## src/rtl/fifo_reader_pkg.sv

```systemverilog
// Shared types for the FIFO stream reader: FSM state encoding and occupancy width.
package fifo_reader_pkg;

    localparam int OCC_W = 2;

    typedef enum logic [1:0] {
        IDLE  = 2'd0,
        RUN   = 2'd1,
        FLUSH = 2'd2
    } state_e;

endpackage

```

## src/rtl/fifo_reader_skid.sv

```systemverilog
// Two-entry output buffer that absorbs the FIFO's read latency; entry 0 is the head.
module fifo_reader_skid
    import fifo_reader_pkg::*;
#(
    parameter int WIDTH = 8
) (
    input  logic             clk,
    input  logic             rst_n,
    input  logic             clr,
    input  logic             wr,
    input  logic [WIDTH-1:0] wr_data,
    input  logic             pop,
    output logic [OCC_W-1:0] occ,
    output logic [WIDTH-1:0] head
);

    logic [1:0][WIDTH-1:0] entry_q, entry_d;
    logic [OCC_W-1:0]      occ_q, occ_d;
    logic [OCC_W-1:0]      wr_pos;
    logic                  accept;

    always_comb begin
        // The new word lands behind whatever survives this cycle's pop.
        wr_pos = occ_q - OCC_W'(pop);
        accept = wr && !clr && (wr_pos < OCC_W'(2));

        entry_d = entry_q;
        if (pop) begin
            entry_d[0] = entry_q[1];
        end
        if (accept) begin
            entry_d[wr_pos[0]] = wr_data;
        end

        if (clr) begin
            occ_d = '0;
        end else begin
            occ_d = occ_q + OCC_W'(accept) - OCC_W'(pop);
        end
    end

    always_ff @(posedge clk) begin
        if (!rst_n) begin
            occ_q   <= '0;
            entry_q <= '0;
        end else begin
            occ_q   <= occ_d;
            entry_q <= entry_d;
        end
    end

    assign occ  = occ_q;
    assign head = entry_q[0];

endmodule

```

## src/rtl/fifo_stream_reader.sv

```systemverilog
// Drains a generic FIFO onto a valid/ready stream with a per-burst m_last marker.
// Define FIFO_READER_CNT_EN to add the word_cnt accepted-word counter output.
module fifo_stream_reader
    import fifo_reader_pkg::*;
#(
    parameter int WIDTH = 8,
    parameter int BURST = 4
) (
    input  logic             clk,
    input  logic             rst_n,
    input  logic             en,
    input  logic             flush,
    input  logic             fifo_empty,
    input  logic [WIDTH-1:0] fifo_dout,
    output logic             fifo_rd_en,
    output logic             m_valid,
    output logic [WIDTH-1:0] m_data,
    output logic             m_last,
    input  logic             m_ready,
    output logic             busy
`ifdef FIFO_READER_CNT_EN
    ,
    output logic [15:0]      word_cnt
`endif
);

    localparam logic [7:0] LAST_IDX = 8'(BURST - 1);

    state_e           state_q, state_d;
    logic             inflight_q, inflight_d;
    logic [7:0]       cnt_q, cnt_d;
    logic [OCC_W-1:0] occ;
    logic             pop;
    logic [2:0]       used;

    fifo_reader_skid #(
        .WIDTH (WIDTH)
    ) u_skid (
        .clk     (clk),
        .rst_n   (rst_n),
        .clr     (flush),
        .wr      (inflight_q),
        .wr_data (fifo_dout),
        .pop     (pop),
        .occ     (occ),
        .head    (m_data)
    );

    always_ff @(posedge clk) begin
        if (!rst_n) begin
            state_q <= IDLE;
        end else begin
            state_q <= state_d;
        end
    end

    always_comb begin
        state_d = state_q;
        if (flush) begin
            state_d = FLUSH;
        end else begin
            case (state_q)
                IDLE:    if (en) state_d = RUN;
                RUN:     if (!en && !busy) state_d = IDLE;
                FLUSH:   state_d = en ? RUN : IDLE;
                default: state_d = IDLE;
            endcase
        end
    end

    always_comb begin
        m_valid = (occ != '0);
        pop     = m_valid && m_ready;
        busy    = m_valid || inflight_q;
        m_last  = m_valid && (cnt_q == LAST_IDX);
        // Reserve a slot for every word already fetched, net of the one leaving now.
        used       = 3'(occ) + 3'(inflight_q) - 3'(pop);
        fifo_rd_en = (state_q == RUN) && en && !fifo_empty && (used < 3'd2);
    end

    always_comb begin
        inflight_d = fifo_rd_en;
        cnt_d      = cnt_q;
        if (flush) begin
            cnt_d = '0;
        end else if (pop) begin
            cnt_d = (cnt_q == LAST_IDX) ? 8'd0 : cnt_q + 8'd1;
        end
    end

    always_ff @(posedge clk) begin
        if (!rst_n) begin
            inflight_q <= 1'b0;
            cnt_q      <= '0;
        end else begin
            inflight_q <= inflight_d;
            cnt_q      <= cnt_d;
        end
    end

`ifdef FIFO_READER_CNT_EN
    logic [15:0] wcnt_q, wcnt_d;

    always_comb begin
        wcnt_d = wcnt_q;
        if (flush) begin
            wcnt_d = '0;
        end else if (pop) begin
            wcnt_d = wcnt_q + 16'd1;
        end
    end

    always_ff @(posedge clk) begin
        if (!rst_n) begin
            wcnt_q <= '0;
        end else begin
            wcnt_q <= wcnt_d;
        end
    end

    assign word_cnt = wcnt_q;
`endif

endmodule

```

## config.mk

```make
export PLATFORM = ihp-sg13g2
export DESIGN_NAME = fifo_stream_reader
export DESIGN_NICKNAME = d
export VERILOG_FILES = /design/src/rtl/fifo_reader_pkg.sv /design/src/rtl/fifo_reader_skid.sv /design/src/rtl/fifo_stream_reader.sv
export SDC_FILE = /design/constraint.sdc
export NUM_CORES = 1
export LEC_CHECK = 0
export BUFFER_PORTS_ARGS = -buffer_cell sg13g2_buf_2
export CORE_UTILIZATION = 25
export CTS_BUF_LIST = sg13g2_buf_8 sg13g2_buf_16
export DETAILED_ROUTE_END_ITERATION = 8
export MAX_ROUTING_LAYER = Metal4
export PLACE_DENSITY = 0.42
export SKIP_CTS_REPAIR_TIMING = 1
export SYNTH_ARGS = -nofsm -noshare
export SYNTH_HDL_FRONTEND = slang
export SYNTH_HIERARCHICAL = 1
export SYNTH_SLANG_ARGS = --single-unit
```

## constraint.sdc

```tcl
create_clock -name clk -period 2.05 [get_ports clk]
set_input_delay 0.3075 -clock clk [delete_from_list [all_inputs] [get_ports clk]]
set_output_delay 0.3075 -clock clk [all_outputs]
set_load 0.05 [all_outputs]
```

## ihp-sg13g2_excerpts/config.mk

```make
# From ihp-sg13g2/config.mk (excerpt)
# A value set with ?= is a default, which the design's own settings replace.
export DONT_USE_CELLS += \
sg13g2_lgcp_1 \
sg13g2_sighold \
sg13g2_slgcp_1 \
sg13g2_dfrbp_2
export MIN_ROUTING_LAYER    ?= Metal2
export MAX_ROUTING_LAYER    ?= Metal5
```

## ihp-sg13g2_excerpts/tech.lef

```lef
# From ihp-sg13g2/lef/sg13g2_tech.lef (excerpt)
LAYER Metal2
  TYPE ROUTING ;
  DIRECTION VERTICAL ;
  PITCH 0.48 ;
  WIDTH 0.20 ;
END Metal2
LAYER Metal3
  TYPE ROUTING ;
  DIRECTION HORIZONTAL ;
  PITCH 0.42 ;
  WIDTH 0.20 ;
END Metal3
LAYER Metal4
  TYPE ROUTING ;
  DIRECTION VERTICAL ;
  PITCH 0.48 ;
  WIDTH 0.20 ;
END Metal4
LAYER Metal5
  TYPE ROUTING ;
  DIRECTION HORIZONTAL ;
  PITCH 0.42 ;
  WIDTH 0.20 ;
END Metal5
# From ihp-sg13g2/lef/sg13g2_stdcell.lef (excerpt)
SITE CoreSite
  CLASS CORE ;
  SIZE 0.48 BY 3.78 ;
END CoreSite
```

## ihp-sg13g2_excerpts/setRC.tcl

```tcl
# From ihp-sg13g2/setRC.tcl (excerpt)
# kohm/um and pF/um, for estimates until the routed wires are extracted.
set_layer_rc -layer Metal2 -resistance 2.53519E-03 -capacitance 1.69121E-04
set_layer_rc -layer Metal3 -resistance 1.54329E-03 -capacitance 1.82832E-04
set_layer_rc -layer Metal4 -resistance 6.31424E-04 -capacitance 1.66454E-04
set_layer_rc -layer Metal5 -resistance 6.84051E-04 -capacitance 8.57431E-05
set_wire_rc -signal -resistance 2.07259E-03 -capacitance 1.73072E-04
set_wire_rc -clock -resistance 2.48603E-03 -capacitance 1.44812E-04
```

## ihp-sg13g2_excerpts/cells.lib

```liberty
/* Excerpt of the cell library that the flow read, with its values unchanged. Cells: for some kinds
   of gate, the type with the most total area after synthesis of the first run. Some cells of the
   worst setup path after layout of the first run are included. Delay tables are given for some arcs
   of that path. The other tables are samples, cut to their first index points. Other cells,
   attributes and tables are omitted. */
/* ihp-sg13g2/lib/sg13g2_stdcell_typ_1p20V_25C.lib */
library (sg13g2_stdcell_typ_1p20V_25C) {
  delay_model : table_lookup;
  capacitive_load_unit (1,pf);
  leakage_power_unit : "1pW";
  time_unit : "1ns";
  voltage_unit : "1V";
  nom_temperature : 25;
  nom_voltage : 1.2;
  operating_conditions (sg13g2_stdcell_typ_1p20V_25C) {
    process : 1;
    temperature : 25;
    voltage : 1.2;
  }
  power_lut_template (POWER_7x7ds1) {
    variable_1 : input_transition_time;
    variable_2 : total_output_net_capacitance;
  }
  lu_table_template (TIMING_DELAY_7x7ds1) {
    variable_1 : input_net_transition;
    variable_2 : total_output_net_capacitance;
  }
  power_lut_template (passive_POWER_7x1ds1) {
    variable_1 : input_transition_time;
  }
  cell (sg13g2_and2_1) {
    area : 9.072;
    pin (X) {
      direction : "output";
      function : "(A*B)";
      timing () {
        related_pin : "A";
        timing_sense : positive_unate;
        timing_type : combinational;
        cell_rise (TIMING_DELAY_7x7ds1) {
          index_1 ("0.0186, 0.0966, 0.174, 0.3294, 0.6408, 1.263, 2.5074");
          index_2 ("0.001, 0.0234, 0.039, 0.0648, 0.108, 0.18, 0.3");
          values ( \
            "0.0662975, 0.135082, 0.178785, 0.250414, 0.370133, 0.569514, 0.901405", \
            "0.0984872, 0.168245, 0.211872, 0.283658, 0.403311, 0.603293, 0.934841", \
            "0.119611, 0.190195, 0.234048, 0.305842, 0.425474, 0.624939, 0.957404", \
            "0.149466, 0.222967, 0.266575, 0.337999, 0.457728, 0.657588, 0.989787", \
            "0.189275, 0.270038, 0.31354, 0.384691, 0.503639, 0.703789, 1.03538", \
            "0.24278, 0.336912, 0.380839, 0.4522, 0.570777, 0.769751, 1.10164", \
            "0.314294, 0.430414, 0.478318, 0.550556, 0.670703, 0.870141, 1.2022" \
          );
        }
      }
    }
    pin (A) {
      direction : "input";
      capacitance : 0.00254256;
      rise_capacitance : 0.00254437;
      fall_capacitance : 0.00254074;
    }
    pin (B) {
      direction : "input";
      capacitance : 0.00253612;
      rise_capacitance : 0.0025895;
      fall_capacitance : 0.00248274;
    }
  }
  cell (sg13g2_buf_1) {
    area : 7.2576;
    pin (X) {
      direction : "output";
      function : "A";
      timing () {
        related_pin : "A";
        timing_sense : positive_unate;
        timing_type : combinational;
        cell_fall (TIMING_DELAY_7x7ds1) {
          index_1 ("0.0186, 0.0966, 0.174, 0.3294, 0.6408, 1.263, 2.5074");
          index_2 ("0.001, 0.0234, 0.039, 0.0648, 0.108, 0.18, 0.3");
          values ( \
            "0.0526983, 0.107891, 0.142774, 0.200168, 0.296146, 0.455843, 0.722237", \
            "0.0854813, 0.142136, 0.177085, 0.234525, 0.330515, 0.491617, 0.756459", \
            "0.105421, 0.163464, 0.198522, 0.256115, 0.352066, 0.511884, 0.778005", \
            "0.132725, 0.194589, 0.229552, 0.287209, 0.383192, 0.54323, 0.809102", \
            "0.16867, 0.237272, 0.27227, 0.32979, 0.425438, 0.585066, 0.851331", \
            "0.212305, 0.292907, 0.329177, 0.387075, 0.482603, 0.641712, 0.908017", \
            "0.262584, 0.362418, 0.402889, 0.463657, 0.559591, 0.719389, 0.985341" \
          );
        }
      }
    }
    pin (A) {
      direction : "input";
      capacitance : 0.00226339;
      rise_capacitance : 0.00229273;
      fall_capacitance : 0.00223405;
    }
  }
  cell (sg13g2_dfrbpq_1) {
    area : 48.9888;
    cell_leakage_power : 510.516;
    pin (Q) {
      direction : "output";
      function : "IQ";
    }
    pin (CLK) {
      direction : "input";
      capacitance : 0.00276968;
      rise_capacitance : 0.00296935;
      fall_capacitance : 0.00253673;
      internal_power () {
        rise_power (passive_POWER_7x1ds1) {
          index_1 ("0.0186, 0.0966");
          values ( \
            "0.0110468, 0.0106605" \
          );
        }
      }
    }
    pin (D) {
      direction : "input";
      capacitance : 0.00141962;
      rise_capacitance : 0.00140953;
      fall_capacitance : 0.00142972;
    }
    pin (RESET_B) {
      direction : "input";
      capacitance : 0.00508666;
      rise_capacitance : 0.00509659;
      fall_capacitance : 0.00507838;
    }
    ff (IQ,IQN) {
      clear : "RESET_B'";
      clocked_on : "CLK";
      next_state : "D";
    }
  }
  cell (sg13g2_mux2_1) {
    area : 18.144;
    cell_leakage_power : 246.339;
    pin (X) {
      direction : "output";
      function : "(!S*A0)+(S*A1)";
      internal_power () {
        related_pin : "S";
        rise_power (POWER_7x7ds1) {
          index_1 ("0.0186, 0.0966, 0.174");
          index_2 ("0.001, 0.0234, 0.039");
          values ( \
            "0.00907677, 0.00945737, 0.00948487", \
            "0.00898543, 0.00934673, 0.00940513", \
            "0.00895423, 0.00924473, 0.00930633" \
          );
        }
      }
    }
    pin (A0) {
      direction : "input";
      capacitance : 0.00278055;
      rise_capacitance : 0.00282301;
      fall_capacitance : 0.00273808;
    }
    pin (A1) {
      direction : "input";
      capacitance : 0.00288461;
      rise_capacitance : 0.0029269;
      fall_capacitance : 0.00284232;
    }
    pin (S) {
      direction : "input";
      capacitance : 0.00505031;
      rise_capacitance : 0.00509659;
      fall_capacitance : 0.00500403;
    }
  }
  cell (sg13g2_o21ai_1) {
    area : 9.072;
    cell_leakage_power : 126.64;
    pin (Y) {
      direction : "output";
      function : "!((A1+A2)*B1)";
      timing () {
        related_pin : "A2";
        timing_sense : negative_unate;
        timing_type : combinational;
        cell_rise (TIMING_DELAY_7x7ds1) {
          index_1 ("0.0186, 0.0966, 0.174, 0.3294, 0.6408, 1.263, 2.5074");
          index_2 ("0.001, 0.0234, 0.039, 0.0648, 0.108, 0.18, 0.3");
          values ( \
            "0.0584838, 0.216364, 0.323736, 0.501108, 0.797254, 1.29094, 2.11355", \
            "0.0878974, 0.251992, 0.359716, 0.537206, 0.834034, 1.32767, 2.1505", \
            "0.108542, 0.286795, 0.394957, 0.572486, 0.869307, 1.3633, 2.186", \
            "0.138326, 0.351492, 0.466028, 0.646014, 0.942668, 1.43697, 2.25916", \
            "0.182284, 0.454787, 0.590403, 0.787454, 1.09313, 1.58775, 2.4096", \
            "0.246029, 0.602823, 0.773941, 1.01491, 1.36082, 1.8818, 2.7062", \
            "0.341258, 0.812032, 1.03885, 1.34698, 1.78162, 2.39048, 3.28783" \
          );
        }
      }
    }
    pin (A1) {
      direction : "input";
      capacitance : 0.00337155;
      rise_capacitance : 0.00346418;
      fall_capacitance : 0.00327892;
    }
    pin (A2) {
      direction : "input";
      capacitance : 0.0033406;
      rise_capacitance : 0.00352754;
      fall_capacitance : 0.00315366;
    }
    pin (B1) {
      direction : "input";
      capacitance : 0.00320963;
      rise_capacitance : 0.00329962;
      fall_capacitance : 0.00311964;
    }
  }
}
```

======== The excerpt's cells in the synthesized netlist of the first run ========
cells by type
  cell type         count  area (um^2)
  dfrbpq_1          29     1420.7
  mux2_1            16     290.3
  o21ai_1           13     117.9
  buf_1             14     101.6
  and2_1            10     90.7
  other types (19)  84     785.6
  all cells         166    2806.9

======== Worst setup path after layout of the first run, arc by arc ========
Loads are pin plus wire capacitance. Wire resistance can move a delay away from a plain table lookup.
launch
  kind .................................... flip-flop to flip-flop
  clock arrival at the launching flip-flop .. 0.1669 ns
arcs
  cell type  timing arc  edge in and out  input wire delay (ns)  slew at the input (ns)  output load (pF)  cell delay (ns)  arrival at the output (ns)
  dfrbpq_1   CLK to Q    rise to fall     0.0000                 0.0247                  0.0131            0.1868           0.3536
  o21ai_1    A2 to Y     fall to rise     0.0000                 0.0484                  0.0288            0.2668           0.6205
  inv_1      A to Y      rise to fall     0.0001                 0.3065                  0.0160            0.1510           0.7715
  buf_1      A to X      fall to fall     0.0001                 0.1172                  0.0398            0.1841           0.9557
  o21ai_1    A1 to Y     fall to rise     0.0008                 0.1286                  0.0239            0.2705           1.2271
  and2_1     A to X      rise to rise     0.0004                 0.2621                  0.0398            0.2545           1.4820
  o21ai_1    A1 to Y     rise to fall     0.0001                 0.1690                  0.0046            0.1075           1.5896
at the end point
  data arrival time ....................... 1.5896 ns
  required time ........................... 2.0901 ns
  slack ................................... 0.5005 ns

==> metrics.cfg, run 1 <==
[global_routing]
track_usage = 0.05273
antenna_found_initial = 0
grt_pass1_wl_um = 7970
grt_max_degree = 9
grt_pass1_vias = 1307
overflow = 0

[placement]
gp_congestion = 0.5826
dp_hpwl_um = 3755
io_buffers = 25

[routing]
wl_metal2_um = 2645
dr_wl_metal4_um = 12
drtPass1Iterations = 4
via_per_inst = 5.254
ant_nets = 0
drcViolationCount = 0
drt-total-wl_um = 4972
route.metal3.wl_um = 2314
vias = 1198
wire_per_inst_um = 21.81
first_iter_violations = 40

[cts]
cts_made_buffers = 9
clock_sinks = 29
cts_root_buf = buf_8
cts.clk_slew.worst_paths_ps = 20
cts_tree = built
cts.path.max_buffers = 2
cts_max_level = 3
clkLatencyLatePin_ps = 170

[sta]
setup_tns_ps = 0
hold_slack_ps = 278.7
rsz0062_at_grt = false
fanout_violations = 0
setup_viol = 0
slew_viol_final = 0
skew_ps = 1.842
finalCritPeriodShare = 0.7558
min_period_ps = 1549
finalHoldViolCount = 0
fmax_mhz = 645.4
tightest_slew_ps = 306.5
maxSlewHeadroom = 0.8777

[power]
irDropWorstVdd_uv = 2598
leakagePower_nw = 465.8
powerDensity_nw_per_um2 = 377.6

[hold_path]
hold_path_class = reg2reg

[setup_path]
critPathTopFamily = compound AO/OA/AOI/OAI gates
startpoint_type = flop
crit_fanout = 8
max_stage_delay_ps = 270
crit_path_frequent_cell = o21ai_1
crit_slowest_cell = o21ai_1
required_ps = 2090
worstSetupPathType = reg2reg
critical_path_buf_inv_count = 2
endpoint_kind = flop
arrival_ps = 1590
crit_path_cell_trace = o21ai_1, inv_1, buf_1, o21ai_1, and2_1, o21ai_1

[floorplanning]
dieArea_um2 = 19870
ioPinCount = 26
rows = 27
die_height_um = 141.0
num_tap_cells = 0
die_width_um = 141.0
core_area_um2 = 10780
start_util = 0.2604

[job]
cap_violations = 0

[layout]
nNetsFinal = 241
drive_gt1_frac = 0.1667
area.growth.synth_to_final_pct = 22.69
ff_latch_area_um2 = 1421
fillers = 744
multi_input_area_um2 = 1232
final_cell_mix = dfrbpq_1 (29), tiehi (29), buf_2 (25)
insertedDiodeCount = 0

[yosys]
yosysUniqueCellTypes = 24
synth_area_um2 = 2807
yosysWarnings = 4
avgSynthCellArea_um2 = 16.91
synth_seq_cells = 29
yosysSeqAreaShare = 0.5061
syn_inst = 166

[run_status]
status = finished, final reports clean

## flip-flops by register name (all words and copies together), names as in the netlist
| register | cells |
|---|---|
| cnt_q | 8 |
| inflight_q | 1 |
| state_q | 2 |
| u_skid/entry_q | 8 |
| u_skid/head | 8 |
| u_skid/occ | 2 |
## where the power goes
group | switching, mW | internal, mW
Clock | 0.168 | 0.325
Sequential | 0.00137 | 0.770
Combinational | 0.0234 | 0.0124
## layer usage
| layer | GRT usage | share of wire | vias to the layer above |
|---|---|---|---|
| Metal1 | - | - | 680 |
| Metal2 | 0.09038 | 0.53 | 516 |
| Metal3 | 0.06427 | 0.47 | 2 |
| Metal4 | 0 | 0.0024 | 0 |
| Metal5 | - | 0 | - |
## final timing paths
| kind | from | to | slack, ps | cells past startpoint |
|---|---|---|---|---|
| hold reg to reg | state_q[1]$_SDFFE_PN0P_ | inflight_q$_SDFF_PN0_ | 280 | 1 |
| hold / removal | state_q[1]$_SDFFE_PN0P_ | inflight_q$_SDFF_PN0_ | 280 | 1 |
| setup reg to reg | u_skid/occ[0]$_SDFF_PP0_ | u_skid/entry_q[8]$_SDFFE_PN0P_ | 500 | 6 |
| setup / recovery | u_skid/occ[0]$_SDFF_PP0_ | u_skid/entry_q[8]$_SDFFE_PN0P_ | 500 | 6 |
## cells by family after synthesis
| kind of cell | Yosys count | synth area share |
|---|---|---|
| AO/OA/AOI/OAI | 19 | 0.06723 |
| AND/OR/NAND/NOR | 72 | 0.2321 |
| XOR/XNOR | 7 | 0.03620 |
| multiplexers | 16 | 0.1034 |
| other | 2 | 0.005171 |
| flip-flops | 29 | 0.5061 |
| buffers and inverters | 21 | 0.04977 |
## through the flow
stage               utilization  cells  worst slack, ps  area (µm²)  total power, mW
CTS                      0.3195    228            504.9        3444            1.320
global route             0.3195    228            349.7        3444            1.349
global placement         0.2983    216            467.6        3215           0.8134
finish                   0.3195    228            500.5        3444            1.300
floorplan                     -    193            564.0        3003           0.7952
detailed placement       0.2983    216            417.5        3215           0.8130
## cells in the mapped netlist (all sizes together)
cell    count  share of area
nand3       2         0.0065
a21oi       3         0.0097
a221oi      3          0.016
nand2      16          0.043
nand4       9          0.035
tiehi       2         0.0052
mux2       16           0.10
nor2b       3          0.011
nor3        5          0.016
dfrbpq     29           0.51
and2       10          0.032
nand2b      7          0.025
nand3b      1         0.0045
nor4        5          0.023
buf        14          0.036
o21ai      13          0.042
xor2        2          0.010
inv         7          0.014
nor2       14          0.036
xnor2       5          0.026
## area by class of cell
class,instances,share of cell area
flip-flops and latches,29,0.4125
multi-input cells,114,0.3577
inverters,7,0.01106
tie cells,29,0.06112
clock inverters,3,0.004742
clock buffers,9,0.06164
repair buffers,37,0.09115
Power figures use the tool's default switching activity.
==> run 2, diff against run 1 <==
Settings changed: PLACE_DENSITY 0.42 to 0.44.
Clock period 2.05 ns to 1.36 ns, I/O delays scaled along.
==> metrics.cfg, run 2 (synthesized netlist as in run 1, its figures left out) <==
[floorplanning]
start_util = 0.2604  ; unchanged
die_width_um = 141.0  ; unchanged
die_height_um = 141.0  ; unchanged
rows = 27  ; unchanged
core_area_um2 = 10780  ; unchanged
ioPinCount = 26  ; unchanged
dieArea_um2 = 19870  ; unchanged
num_tap_cells = 0  ; unchanged

[routing]
drt-total-wl_um = 4859  ; -2.3%
drcViolationCount = 0  ; unchanged
wire_per_inst_um = 20.94  ; -4.0%
first_iter_violations = 47  ; +18%
via_per_inst = 5.289  ; +0.65%
ant_nets = 0  ; unchanged
vias = 1227  ; +2.4%
drtPass1Iterations = 4  ; unchanged

[global_routing]
grt_max_degree = 9  ; unchanged
overflow = 0  ; unchanged
grt_pass1_vias = 1309  ; +0.15%
antenna_found_initial = 0  ; unchanged
grt_pass1_wl_um = 7862  ; -1.4%
track_usage = 0.05160  ; -0.001133

[power]
p_int_mw = 1.679  ; +52%
p_seq_frac = 0.584  ; -0.009
p_comb_frac = 0.027  ; about the same
powerDensity_nw_per_um2 = 572.9  ; +52%
p_sw_uw = 311.9  ; +62%
leakagePower_nw = 465.0  ; -0.18%
p_clk_frac = 0.389  ; +0.009
sw_frac_of_total = 0.1566  ; +0.008466
power_mw = 1.992  ; +53%
irDropWorstVdd_uv = 4344  ; +67%

[setup_path]
crit_fanout = 8  ; unchanged
reg2reg_to = u_skid/head[0]$_SDFF_PN0_
arrival_ps = 1300  ; -290 ps
crit_path_cell_trace = o21ai_1, inv_2, nor2b_1, nor4_2, buf_2, mux2_1, and2_1
critical_path_buf_inv_count = 2  ; unchanged
endpoint_kind = flop
crit_slowest_cell = dfrbpq_2
startpoint_type = flop
worstSetupPathType = reg2reg
r2r_setup_slack_ps = 110  ; -390 ps
critPathTopFamily = simple AND/OR/NAND/NOR gates
crit-reg2reg-launch = u_skid/occ[0]$_SDFF_PP0_
ff2ff_path_depth = 7  ; +1
max_stage_delay_ps = 210  ; -60 ps
required_ps = 1420  ; -670 ps

[cts]
clkLatencyLatePin_ps = 170  ; about the same
cts.path.max_buffers = 2  ; unchanged
cts_made_buffers = 9  ; unchanged
cts_max_level = 3  ; unchanged
cts.clk_slew.worst_paths_ps = 30  ; about the same
clock_sinks = 29  ; unchanged
cts_tree = built
cts_root_buf = buf_8

[sta]
maxSlewHeadroom = 0.8943  ; +0.01653
tightest_slew_ps = 265.1  ; -41.46 ps
finalCritPeriodShare = 0.9164  ; +0.1605
fanout_violations = 0  ; unchanged
min_period_ps = 1246  ; -303.2 ps
setup_ws_ps = 113.7  ; -386.8 ps
skew_ps = 2.198  ; +0.3555 ps
rsz0062_at_grt = false
setup_viol = 0  ; unchanged
slew_viol_final = 0  ; unchanged
fmax_mhz = 802.4  ; +24%
finalHoldViolCount = 0  ; unchanged

[layout]
drive_gt1_frac = 0.1897  ; +0.02299
insertedDiodeCount = 0  ; unchanged
final_cell_mix = tiehi (29), buf_2 (28), dfrbpq_1 (27)
fillers = 745  ; +0.13%
area.growth.synth_to_final_pct = 23.85
final_common_cell = tiehi
fin_util = 0.3226  ; +0.003030
nNetsFinal = 241  ; unchanged

[hold_path]
worstHoldStart = fifo_dout[4]
hold_path_class = in2reg
holdPathStages = 3  ; +2
hold_end = u_skid/entry_q[12]$_SDFFE_PN0P_

[placement]
io_buffers = 25  ; unchanged
dp_hpwl_um = 3573  ; -4.9%
pre_cts_ws_ps = 101.8  ; -315.7 ps
gp_congestion = 0.5805  ; -0.36%

[job]
cap_violations = 0  ; unchanged

[run_status]
status = finished, final reports clean

## run 2: routing by layer
layer / GRT usage / wire length, µm / up-vias
Metal2: 0.08850 / 2493 / 536
Metal4: 0 / 26 / 0
Metal1: - / - / 686
Metal3: 0.06284 / 2339 / 5
Metal5: - / 0 / -
## run 2: final cells by class
cell class	instances	area (µm²)	share of cell area
inverter	7	39.92	0.01148
multi-input combinational	114	1232	0.3544
sequential	29	1424	0.4097
timing repair buffer	37	319.3	0.09186
clock inverter	7	38.10	0.01096
tie	29	210.5	0.06054
clock buffer	9	212.3	0.06106
## run 2: how the worst max path moves through the flow
stage               depth (start not counted)                startpoint  slack (ps)                         to
CTS                                         7  u_skid/occ[0]$_SDFF_PP0_         100  u_skid/head[3]$_SDFF_PN0_
global route                                7  u_skid/occ[0]$_SDFF_PP0_         0.7  u_skid/head[7]$_SDFF_PN0_
global placement                            7                   m_ready          90  u_skid/head[3]$_SDFF_PN0_
finish                                      7  u_skid/occ[0]$_SDFF_PP0_         110  u_skid/head[0]$_SDFF_PN0_
floorplan                                   6  u_skid/occ[0]$_SDFF_PP0_         -60  u_skid/head[0]$_SDFF_PN0_
detailed placement                          7                   m_ready         100  u_skid/head[1]$_SDFF_PN0_
## run 2: tightest hold or removal path, delay by kind of cell
kind / cells / cell delay (ps)
buffers and inverters: 1 / 60
AOI/OAI and AO/OA: 1 / 40
and+or+nand+nor: 1 / 40
## run 2: power groups by stage
| stage | registers, mW | clock network [mW] | logic [mW] |
|---|---|---|---|
| floorplan | 1.17 | 0 | 0.0277 |
| global placement | 1.17 | 0 | 0.0543 |
| detailed placement | 1.17 | 0 | 0.0537 |
| CTS | 1.16 | 0.800 | 0.0539 |
| global route | 1.16 | 0.840 | 0.0616 |
| finish | 1.16 | 0.775 | 0.0539 |
## run 2: stage by stage
stage	setup TNS [ps]	hold slack [ps]	area, µm²	instances
after detailed placement	0	260.9	3226	216
after global placement	0	267.2	3226	216
after floorplan	-518.7	247.6	3008	193
after CTS	0	195.6	3476	232
after global routing	0	195.0	3476	232
final	0	206.8	3476	232
